`src/rtl/writeback_stage_pkg.sv`:
```
// Shared instruction-record types for the back end of the pipeline, plus the
// retire/redirect classification used by the writeback stage.
package writeback_stage_pkg;

  localparam int unsigned XLEN = 32;

  typedef logic [XLEN-1:0] reg_data_t;

  typedef enum logic [2:0] {
    EXCEPT_NONE    = 3'd0,
    EXCEPT_MISPRED = 3'd1,
    EXCEPT_FLUSH   = 3'd2,
    EXCEPT_SYS     = 3'd3,
    EXCEPT_ILLEGAL = 3'd4,
    EXCEPT_FAULT   = 3'd5
  } except_code_t;

  typedef struct packed {
    logic         valid;
    except_code_t code;
  } except_t;

  typedef struct packed {
    logic [4:0] rd;
    logic       rd_wen;
  } decode_t;

  typedef struct packed {
    logic      valid;
    reg_data_t pc;
    decode_t   decode;
    except_t   except;
  } issued_instr_t;

  typedef enum logic [2:0] {
    WB_NONE    = 3'd0,
    WB_COMMIT  = 3'd1,
    WB_MISPRED = 3'd2,
    WB_REFETCH = 3'd3,
    WB_DROP    = 3'd4
  } wb_class_t;

  function automatic issued_instr_t compose_issued_instr(
    input logic         valid,
    input reg_data_t    pc,
    input logic [4:0]   rd,
    input logic         rd_wen,
    input logic         exc_valid,
    input except_code_t exc_code
  );
    issued_instr_t r;
    r.valid         = valid;
    r.pc            = pc;
    r.decode.rd     = rd;
    r.decode.rd_wen = rd_wen;
    r.except.valid  = exc_valid;
    r.except.code   = exc_code;
    return r;
  endfunction

  // The code field only matters when except.valid is set; SYS still retires.
  function automatic wb_class_t classify_instr(input issued_instr_t instr);
    wb_class_t cls;
    cls = WB_NONE;
    if (!instr.valid) begin
      cls = WB_NONE;
    end else if (!instr.except.valid) begin
      cls = WB_COMMIT;
    end else begin
      case (instr.except.code)
        EXCEPT_SYS:     cls = WB_COMMIT;
        EXCEPT_MISPRED: cls = WB_MISPRED;
        EXCEPT_FLUSH:   cls = WB_REFETCH;
        default:        cls = WB_DROP;
      endcase
    end
    return cls;
  endfunction

endpackage

```
`src/rtl/writeback_stage.sv`:
```
// Final pipeline stage: register-file writeback, retire counting and
// redirect/flush generation for mispredicts and refetch requests.
module writeback_stage
  import writeback_stage_pkg::*;
#(
  parameter int unsigned FLUSH_CYCLES = 2
) (
  input  logic          i_clk,
  input  logic          i_rst,
  input  issued_instr_t i_instr,
  input  reg_data_t     i_data,
  output logic          o_rf_wen,
  output logic [4:0]    o_rf_idx,
  output reg_data_t     o_rf_data,
  output logic          o_flush,
  output logic          o_redirect_valid,
  output reg_data_t     o_redirect_pc,
  output logic          o_instret_inc,
  output logic [63:0]   o_retired
);

  typedef enum logic {
    ST_IDLE  = 1'b0,
    ST_FLUSH = 1'b1
  } state_t;

  localparam logic [3:0] CNT_LOAD = 4'(FLUSH_CYCLES - 1);

  state_t      state_q, state_d;
  logic [3:0]  cnt_q, cnt_d;
  logic        rf_wen_q, rf_wen_d;
  logic [4:0]  rf_idx_q, rf_idx_d;
  reg_data_t   rf_data_q, rf_data_d;
  logic        flush_q, flush_d;
  logic        redirect_valid_q, redirect_valid_d;
  reg_data_t   redirect_pc_q, redirect_pc_d;
  logic        instret_inc_q, instret_inc_d;
  logic [63:0] retired_q, retired_d;
  wb_class_t   cls_s;

  assign cls_s = classify_instr(i_instr);

  // Next-state and next-output computation; index/data/pc hold between strobes.
  always_comb begin
    state_d          = state_q;
    cnt_d            = cnt_q;
    rf_wen_d         = 1'b0;
    rf_idx_d         = rf_idx_q;
    rf_data_d        = rf_data_q;
    flush_d          = 1'b0;
    redirect_valid_d = 1'b0;
    redirect_pc_d    = redirect_pc_q;
    instret_inc_d    = 1'b0;
    retired_d        = retired_q;
    case (state_q)
      ST_IDLE: begin
        case (cls_s)
          WB_COMMIT: begin
            instret_inc_d = 1'b1;
            retired_d     = retired_q + 64'd1;
            if (i_instr.decode.rd_wen && (i_instr.decode.rd != 5'd0)) begin
              rf_wen_d  = 1'b1;
              rf_idx_d  = i_instr.decode.rd;
              rf_data_d = i_data;
            end else begin
              rf_wen_d  = 1'b0;
            end
          end
          WB_MISPRED: begin
            instret_inc_d    = 1'b1;
            retired_d        = retired_q + 64'd1;
            redirect_valid_d = 1'b1;
            redirect_pc_d    = i_data;
            flush_d          = 1'b1;
            state_d          = ST_FLUSH;
            cnt_d            = CNT_LOAD;
          end
          WB_REFETCH: begin
            redirect_valid_d = 1'b1;
            redirect_pc_d    = i_instr.pc;
            flush_d          = 1'b1;
            state_d          = ST_FLUSH;
            cnt_d            = CNT_LOAD;
          end
          default: begin
            state_d = ST_IDLE;
          end
        endcase
      end
      ST_FLUSH: begin
        // Flush stays high through the cycle in which the counter reaches zero.
        if (cnt_q == 4'd0) begin
          state_d = ST_IDLE;
          flush_d = 1'b0;
        end else begin
          cnt_d   = cnt_q - 4'd1;
          flush_d = 1'b1;
        end
      end
      default: begin
        state_d = ST_IDLE;
        cnt_d   = 4'd0;
      end
    endcase
  end

  // State and output registers with synchronous reset.
  always_ff @(posedge i_clk) begin
    if (i_rst) begin
      state_q          <= ST_IDLE;
      cnt_q            <= 4'd0;
      rf_wen_q         <= 1'b0;
      rf_idx_q         <= 5'd0;
      rf_data_q        <= '0;
      flush_q          <= 1'b0;
      redirect_valid_q <= 1'b0;
      redirect_pc_q    <= '0;
      instret_inc_q    <= 1'b0;
      retired_q        <= 64'd0;
    end else begin
      state_q          <= state_d;
      cnt_q            <= cnt_d;
      rf_wen_q         <= rf_wen_d;
      rf_idx_q         <= rf_idx_d;
      rf_data_q        <= rf_data_d;
      flush_q          <= flush_d;
      redirect_valid_q <= redirect_valid_d;
      redirect_pc_q    <= redirect_pc_d;
      instret_inc_q    <= instret_inc_d;
      retired_q        <= retired_d;
    end
  end

  assign o_rf_wen         = rf_wen_q;
  assign o_rf_idx         = rf_idx_q;
  assign o_rf_data        = rf_data_q;
  assign o_flush          = flush_q;
  assign o_redirect_valid = redirect_valid_q;
  assign o_redirect_pc    = redirect_pc_q;
  assign o_instret_inc    = instret_inc_q;
  assign o_retired        = retired_q;

endmodule

```
`config.mk`:
```
export PLATFORM = asap7
export DESIGN_NAME = writeback_stage
export DESIGN_NICKNAME = d
export VERILOG_FILES = /design/src/rtl/writeback_stage_pkg.sv /design/src/rtl/writeback_stage.sv
export SDC_FILE = /design/constraint.sdc
export NUM_CORES = 1
export LEC_CHECK = 0
export BUFFER_PORTS_ARGS = -buffer_cell BUFx4_ASAP7_75t_R
export CORE_AREA = 2 2 22 12.3
export CORNER = WC
export DETAILED_ROUTE_END_ITERATION = 6
export DIE_AREA = 0 0 24 14.3
export GPL_TIMING_DRIVEN = 0
export PLACE_DENSITY = 0.82
export SYNTH_ARGS = -nofsm -noshare
export SYNTH_HDL_FRONTEND = slang
export SYNTH_SLANG_ARGS = --single-unit
export TNS_END_PERCENT = 30
```
`constraint.sdc`:
```
# times in ps, capacitances in fF
create_clock -name i_clk -period 610 [get_ports i_clk]
set_input_delay 122 -clock i_clk [delete_from_list [all_inputs] [get_ports i_clk]]
set_output_delay 122 -clock i_clk [all_outputs]
set_load 3 [all_outputs]
```
==> results of run 1 <==
[cell type report]
| cell class | instances | area (sq um) |
|---|---|---|
| Timing Repair Buffer | 212 | 21.6 |
| Tap cell | 74 | 2.16 |
| Multi-Input combinational cell | 499 | 51.4 |
| Fill cell | 1062 | 60.4 |
| Inverter | 144 | 6.30 |
| Sequential cell | 141 | 41.1 |
| Clock buffer | 26 | 6.24 |
| Clock inverter | 6 | 0.554 |
| Buffer | 121 | 9.24 |
[critical path, cell delays in order, from the launching register on]
cell,delay (ps)
DFFHQNx1,108
OR4x1,71
OR4x1,84
OR3x1,57
BUFx6f,35
BUFx6f,36
OR4x1,64
XNOR2x1,24
AND2x4,31
[registers in the layout, indices dropped and copies added (netlist names)]
name and count:
o_rf_idx 5, cnt_q 4, o_instret_inc 1, o_rf_wen 1, o_flush 1, o_redirect_pc 32, o_retired 64, o_rf_data 32
o_redirect_valid 1
[worst paths after layout]
check	endpoint	slack [ps]
worst max-delay path	o_retired[58]	72
worst min-delay path	o_retired[14]	38
worst max register to register	o_retired[58]	72
worst min register to register	cnt_q[2]	92
[per-layer routing]
| metal | part of all wire | vias up | global-route usage |
|---|---|---|---|
| M1 | - | 3372 | - |
| M2 | 0.39 | 4692 | 0.258 |
| M3 | 0.38 | 783 | 0.163 |
| M4 | 0.15 | 176 | 0.0542 |
| M5 | 0.077 | 0 | 0.0514 |
| M6 | 0 | 0 | 0 |
| M7 | 0 | - | 0 |
[cell families (layout without fill, tap and decap cells)]
| kind of cell | count (synthesis) | count (layout) | share of synthesized area |
|---|---|---|---|
| AND/OR/NAND/NOR | 293 | 293 | 0.253 |
| AO/OA/AOI/OAI | 162 | 162 | 0.155 |
| XOR/XNOR | 44 | 44 | 0.0676 |
| flip-flops | 141 | 141 | 0.380 |
| buffers and inverters | 265 | 509 | 0.144 |
[power by group through the flow]
stage | registers, mW | logic (mW) | clock network, mW
after floorplan | 0.235 | 0.0462 | 0
after global placement | 0.235 | 0.0737 | 0
after detailed placement | 0.235 | 0.0742 | 0
after CTS | 0.228 | 0.0747 | 0.269
after global routing | 0.228 | 0.0777 | 0.277
final | 0.228 | 0.0747 | 0.269
[cell usage after synthesis, drive strengths merged]
cell type  instances
OR2               22
OA21               4
OR5               16
XNOR2             44
AND5               1
NOR2               4
OAI21             13
NOR3               1
OR3               50
DFFHQN           141
OR4               57
AND3              22
NAND2             45
BUF              121
AOI21              4
INV              144
AND4               1
OA211             70
AO21              71
AND2              74
[metrics by stage]
stage	cells	setup slack [ps]
after floorplan	905	119
after global placement	1191	72.0
after detailed placement	1191	68.8
after CTS	1223	81.2
after global routing	1223	63.3
final	1223	72.5
==> qor.yml, run 1 <==
status: "finished, final reports clean"
grt_pass1_wl_um: 4550
power_mw: 0.572
num_rows: 37
syn-instance-count: 905
critPathCaptureType: "flop"
drtIter0Drc: 204
viasPerCell: 7.38
place_area_sq_um: 132
io_buffers: 212
wl_m2_um: 1210
clock-sinks: 141
pwr-share-comb: 0.131
clkLatencyLatePin_ps: 127
power.leakage_nw: 2290
die_h_um: 14.3
synth_top_area_share: 0.380
arrival_ps: 641
final.setup.tns_ps: 0
holdBufCountCts: 0
syn_area_sq_um: 108
track_usage: 0.106
setup_violations: 0
wl_um: 3080
num_vias: 9023
switching_share: 0.224
io_pins: 214
ys.warnings.count: 1
final_common_cell: "BUFx4"
maxSlewViolCount: 0
min_from: "i_rst"
fin_crit_ps: 538
final_util: 0.697
dieArea_sq_um: 343
die_width_um: 24
internal_power_mw: 0.442
syn_to_final_growth_pct: 28.3
r2r_cells: 8
fin_area_sq_um: 139
synth-seq-area-share: 0.380
worstReg2RegStart: "o_retired[8]"
synth-seq-cells: 141
wl_m4_um: 469
cp.required_ps: 714
htree_num_levels: 4
postSynthAreaPerCell_sq_um: 0.119
max_cap_violations: 0
relSlewSlack: 0.600
critPathKind: "reg2reg"
antenna_left: 0
fin_skew_ps: 9.33
grt_pass1_vias: 7916
clockBufferDepth: 2
root_buffer: "BUFx4"
worst_setup_path_start_kind: "flop"
numCtsBuffers: 17
firstDrtPassIters: 4
nets: 1213
tightestPinTransition_ps: 128
period_share: 0.881
cts_resized: 0
seqPwrFrac: 0.398
layout_common_cells: "BUFx4, INVx1, DFFHQNx1, BUFx2, AND2x2"
cts_tree: "done"
max_freq_mhz: 1860
clk_pin_slew_ps: 24
place_hpwl_um: 2470
drc: 0
drive_gt1_frac: 0.498
crit_path_start: "o_retired[8]"
finalHoldViolations: 0
antenna_cells: 0
start_util: 0.543
holdWs_ps: 37.9
pwr-share-clk: 0.471
gp_congestion: 0.615
m3_length_um: 1170
yosysTopAreaCell: "DFFHQNx1"
synthTopCellsByArea: "DFFHQNx1, BUFx2, OA211x2, AND2x2, INVx1"
ir_drop_v: 0.00231
cts_setup_buffers: 0
hold_depth: 2
grt_start_max_net_pins: 17
rsz0062_at_grt: "false"
powerDensity_mw_per_mm2: 4120
hp-class: "in2reg"
synth_cell_type_count: 28
switchingPower_mw: 0.128
core_sq_um: 199
grt_overflow: 0
worstPathMaxFanout: 10
wire_per_inst_um: 2.52
syn-num-nets: 982
Note: power is estimated with default switching activity, not from simulation.
==> run 2: changes to the inputs <==
--- a/config.mk
+++ b/config.mk
@@ -6,12 +6,12 @@
 export NUM_CORES = 1
 export LEC_CHECK = 0
 export BUFFER_PORTS_ARGS = -buffer_cell BUFx4_ASAP7_75t_R
-export CORE_AREA = 2 2 22 12.3
+export CORE_AREA = 2 2 23.2 12.9
 export CORNER = WC
 export DETAILED_ROUTE_END_ITERATION = 6
-export DIE_AREA = 0 0 24 14.3
+export DIE_AREA = 0 0 25.2 14.9
 export GPL_TIMING_DRIVEN = 0
-export PLACE_DENSITY = 0.82
+export PLACE_DENSITY = 0.77
 export SYNTH_ARGS = -nofsm -noshare
 export SYNTH_HDL_FRONTEND = slang
 export SYNTH_SLANG_ARGS = --single-unit
==> constraint.sdc (replaced) <==
# times in ps, capacitances in fF
create_clock -name i_clk -period 435 [get_ports i_clk]
set_input_delay 87 -clock i_clk [delete_from_list [all_inputs] [get_ports i_clk]]
set_output_delay 87 -clock i_clk [all_outputs]
set_load 3 [all_outputs]
==> qor.yml, run 2 (synthesized netlist as in run 1, its figures left out) <==
dieArea_sq_um: 375
wire_per_inst_um: 2.32
cp.required_ps: 540
critPathCaptureType: "flop"
final_common_cell: "BUFx4"
clock-sinks: 141
antenna_cells: 0
wl_um: 2990
layout_common_cells: "BUFx4, BUFx2, INVx1, DFFHQNx1, AND2x2"
switching_share: 0.232
gp_congestion: 0.554
drtIter0Drc: 252
num_rows: 39
slowest_stage: "DFFHQNx1"
ir_drop_v: 0.00275
antenna_left: 0
clockBufferDepth: 2
status: "finished, violations left"
numCtsBuffers: 17
rsz0062_at_grt: "true"
max_cap_violations: 0
path_depth: 9
critPathKind: "reg2reg"
r2r_cells: 9
track_usage: 0.0939
grt_pass1_wl_um: 4500
internal_power_mw: 0.543
maxSlewViolCount: 0
clkLatencyLatePin_ps: 127
powerDensity_mw_per_mm2: 4980
arrival_ps: 612
hold_depth: 3
period_share: 1.17
drc: 0
drive_gt1_frac: 0.528
switchingPower_mw: 0.165
cts_tree: "done"
max_stage_delay_ps: 91
fin_area_sq_um: 142
tightestPinTransition_ps: 124
cp_num_buf_inv: 3
cp_common_cell: "OR4x1"
place_area_sq_um: 132
io_buffers: 212
syn_to_final_growth_pct: 31.8
violations: "negative setup slack"
setup_violations: 51
pwr-share-comb: 0.148
clk_pin_slew_ps: 24
seqPwrFrac: 0.450
die_h_um: 14.9
fin_skew_ps: 7.21
die_width_um: 25.2
start_util: 0.486
root_buffer: "BUFx4"
setup_ws_ps: -71.8
io_pins: 214
grt_overflow: 0
finalHoldViolations: 0
nets: 1275
pwr-share-clk: 0.402
path_cells: "BUFx3 > OR4x1 > OR4x1 > OR3x1 > BUFx6f > BUFx12f > OR4x1 > XNOR2x1 > AND2x4"
fin_crit_ps: 507
max_freq_mhz: 1970
core_sq_um: 222
critical-path-top-delay-family: "simple AND/OR/NAND/NOR gates"
fillers: 1163
htree_num_levels: 4
worst_setup_path_start_kind: "flop"
relSlewSlack: 0.612
hp-class: "in2reg"
grt_start_max_net_pins: 17
worstPathMaxFanout: 10
firstDrtPassIters: 4
place_hpwl_um: 2270
viasPerCell: 6.99
power.leakage_nw: 2370
largest_reg_flops: 64
num_vias: 9004
grt_pass1_vias: 8578
final_util: 0.641
-- run 2: cell count changes in the layout (fill, tap and decap cells not counted), moves of 2 or more --
cell     change
BUFx3       +13
BUFx2       +50
BUFx24       -5
BUFx4f       +4
BUFx12f      +2
INVx3        +2
OR3x2        +3
INVx5        -4
OR3x1        -3
-- run 2: worst min-delay path: cells and delay by family --
family                 cells  cell delay (ps)
AO/OA/AOI/OAI              1               19
buffers and inverters      2               61
-- run 2: path summary, 6_finish.rpt --
path | from | to | slack (ps)
worst min-delay path | i_rst | cnt_q[1] | 21
worst max-delay path | o_retired[22] | o_retired[58] | -72
worst min register to register | cnt_q[3] | cnt_q[2] | 98
worst max register to register | o_retired[22] | o_retired[58] | -72
-- run 2: through the flow --
| stage | setup WS, ps | setup TNS, ps | instances | hold slack [ps] | power, mW |
|---|---|---|---|---|---|
| after detailed placement | -86.6 | -6342 | 1195 | 97.6 | 0.433 |
| after global placement | -83.3 | -6149 | 1195 | 96.6 | 0.432 |
| after CTS | -63.6 | -1599 | 1279 | 18.2 | 0.712 |
| after global routing | -82.5 | -2512 | 1288 | 16.0 | 0.728 |
| after floorplan | -47.9 | -1282 | 905 | 95.1 | 0.393 |
| final | -71.8 | -2001 | 1288 | 21.1 | 0.710 |
-- run 2: layout make-up --
class                           instances  area (sq um)  area share
Multi-Input combinational cell        499          51.8       0.364
Sequential cell                       141          41.1       0.289
Timing Repair Buffer                  275          26.5       0.186
Buffer                                120          9.55      0.0671
Inverter                              144          6.31      0.0443
Clock buffer                           27          4.62      0.0325
Tap cell                               78          2.27      0.0160
Clock inverter                          4         0.292     0.00205
-- run 2: repair_timing --
item	CTS	global route
hold endpoints to repair	3	0
gates resized for setup	13	9
hold buffers	1	0
endpoints found under the setup margin	61	84
gates cloned	1	0
setup buffers	52	9
pin swaps	30	14
-- run 2: per-layer routing --
layer | wire length (um) | up-vias | track usage
M2 | 976 | 4718 | 0.173
M1 | - | 3495 | -
M7 | 0 | - | 0
M5 | 245 | 0 | 0.0494
M4 | 287 | 204 | 0.0404
M3 | 1480 | 587 | 0.197
M6 | 0 | 0 | 0
-- run 2: power groups by stage --
stage	sequential, mW	combinational [mW]	clock [mW]
after global routing	0.320	0.109	0.299
final	0.320	0.105	0.285
after CTS	0.320	0.105	0.287
after global placement	0.330	0.103	0
after detailed placement	0.330	0.103	0
after floorplan	0.329	0.0643	0
==> run 3: changes to the inputs <==
--- a/config.mk
+++ b/config.mk
@@ -6,12 +6,14 @@
 export NUM_CORES = 1
 export LEC_CHECK = 0
 export BUFFER_PORTS_ARGS = -buffer_cell BUFx4_ASAP7_75t_R
-export CORE_AREA = 2 2 23.2 12.9
+export CELL_PAD_IN_SITES_DETAIL_PLACEMENT = 0
+export CELL_PAD_IN_SITES_GLOBAL_PLACEMENT = 2
+export CORE_AREA = 2 2 29 15.8
 export CORNER = WC
 export DETAILED_ROUTE_END_ITERATION = 6
-export DIE_AREA = 0 0 25.2 14.9
+export DIE_AREA = 0 0 31 17.8
 export GPL_TIMING_DRIVEN = 0
-export PLACE_DENSITY = 0.77
+export PLACE_DENSITY_LB_ADDON = 0.1
 export SYNTH_ARGS = -nofsm -noshare
 export SYNTH_HDL_FRONTEND = slang
 export SYNTH_SLANG_ARGS = --single-unit
==> qor.yml, run 3 (synthesized netlist as in run 1, its figures left out) <==
final_cells: 1338
io_buffers: 212
hp-class: "in2reg"
dieArea_sq_um: 552
antenna_cells: 0
largest_reg_flops: 64
ir_drop_v: 0.00315
num_rows: 50
clkLatencyLatePin_ps: 115
fin_crit_ps: 518
final_common_cell: "BUFx4"
grt_pass1_wl_um: 5210
hold_depth: 2
drive_gt1_frac: 0.532
drc: 0
grt_start_max_net_pins: 17
gp_congestion: 0.580
clk_pin_slew_ps: 18
die_width_um: 31
critPathCaptureType: "flop"
cp.required_ps: 523
worstReg2RegStart: "o_retired[19]"
setup_violations: 51
drtIter0Drc: 182
root_buffer: "BUFx8"
powerDensity_mw_per_mm2: 5850
start_util: 0.297
maxSlewViolCount: 0
final.setup.tns_ps: -2450
antenna_left: 0
viasPerCell: 6.87
place_hpwl_um: 2890
critPathKind: "reg2reg"
grt_overflow: 0
arrival_ps: 606
setup_ws_ps: -83.2
r2r_cells: 6
die_h_um: 17.8
violations: "negative setup slack"
cts_tree: "done"
numCtsBuffers: 17
nets: 1276
track_usage: 0.0787
holdBufCountCts: 0
worstPathMaxFanout: 5
power.leakage_nw: 2480
relSlewSlack: 0.660
min_from: "i_rst"
io_pins: 214
num_vias: 9186
tightestPinTransition_ps: 109
r2r_slack_ps: -83
period_share: 1.19
worst_setup_path_start_kind: "flop"
rsz0062_at_grt: "true"
htree_num_levels: 4
multiInputGateArea_sq_um: 51.8
clock-sinks: 141
rr_endpoint: "o_retired[49]"
fillers: 1969
grt_pass1_vias: 8153
place_area_sq_um: 134
firstDrtPassIters: 4
core_sq_um: 364
place_inst: 1243
layout_common_cells: "BUFx4, BUFx2, INVx1, DFFHQNx1, AND2x2"
clockBufferDepth: 2
fin_area_sq_um: 148
wire_per_inst_um: 2.76
final_util: 0.406
min_to: "o_retired[14]"
syn_to_final_growth_pct: 36.7
register_area_sq_um: 41.1
max_freq_mhz: 1930
fin_skew_ps: 11.1
max_cap_violations: 0
status: "finished, violations left"
wl_um: 3690
finalHoldViolations: 0
[run 3: cell types whose count changed in the layout (fill, tap and decap cells not counted), sizes merged]
cell / before / now
BUF: 422 / 424
[run 3: worst max-delay path by stage]
stage          cells after the start           from  slack (ps)       endpoint
2_1_floorplan                      6  o_retired[40]         -48  o_retired[63]
3_3_place_gp                       6  o_retired[22]        -112  o_retired[57]
3_5_place_dp                       6  o_retired[22]        -110  o_retired[57]
4_1_cts                            6  o_retired[19]         -85  o_retired[49]
5_1_grt                            6  o_retired[23]         -92  o_retired[49]
6_report                           6  o_retired[19]         -83  o_retired[49]
[run 3: layout make-up]
type	count	area share
buffer	120	0.0662
clock buffer	28	0.0519
clock inverter	4	0.00217
inverter	144	0.0427
multi-input combinational	499	0.351
sequential	141	0.278
tap	126	0.0249
timing repair buffer	276	0.183
[run 3: worst max-delay path: stages, from the launching register on]
cell	delay, ps
DFFHQNx1	98
OR4x1	66
OR4x1	86
OR3x2	79
OR5x1	90
OAI21x1	25
AND3x2	43
[run 3: through the flow]
stage	setup slack [ps]	hold WS, ps	total power, mW
after floorplan	-47.9	95.1	0.393
after global placement	-112	98.0	0.435
after detailed placement	-110	98.8	0.435
after CTS	-84.9	7.57	0.870
after global routing	-92.2	8.24	0.886
final	-83.2	12.1	0.864
[run 3: timing repair]
| item | in CTS | in global routing |
|---|---|---|
| resized for setup | 26 | 23 |
| pin swaps | 39 | 26 |
| endpoints found under the setup margin | 100 | 107 |
| cloned | 0 | 1 |
| setup buffers | 39 | 24 |
[run 3: power by group]
group | total, mW | leakage (nW) | internal, mW | switching, mW
combinational | 0.106 | 1940 | 0.0581 | 0.0457
sequential | 0.321 | 363 | 0.316 | 0.00371
clock | 0.438 | 170 | 0.295 | 0.143
total | 0.864 | 2480 | 0.670 | 0.192
[run 3: routing by layer]
layer / global-route usage / vias to the layer above / routed length, um
M7: 0 / - / 0
M6: 0 / 0 / 0
M5: 0.0360 / 0 / 264
M4: 0.0378 / 190 / 352
M3: 0.118 / 601 / 1350
M2: 0.199 / 4898 / 1730
M1: - / 3497 / -
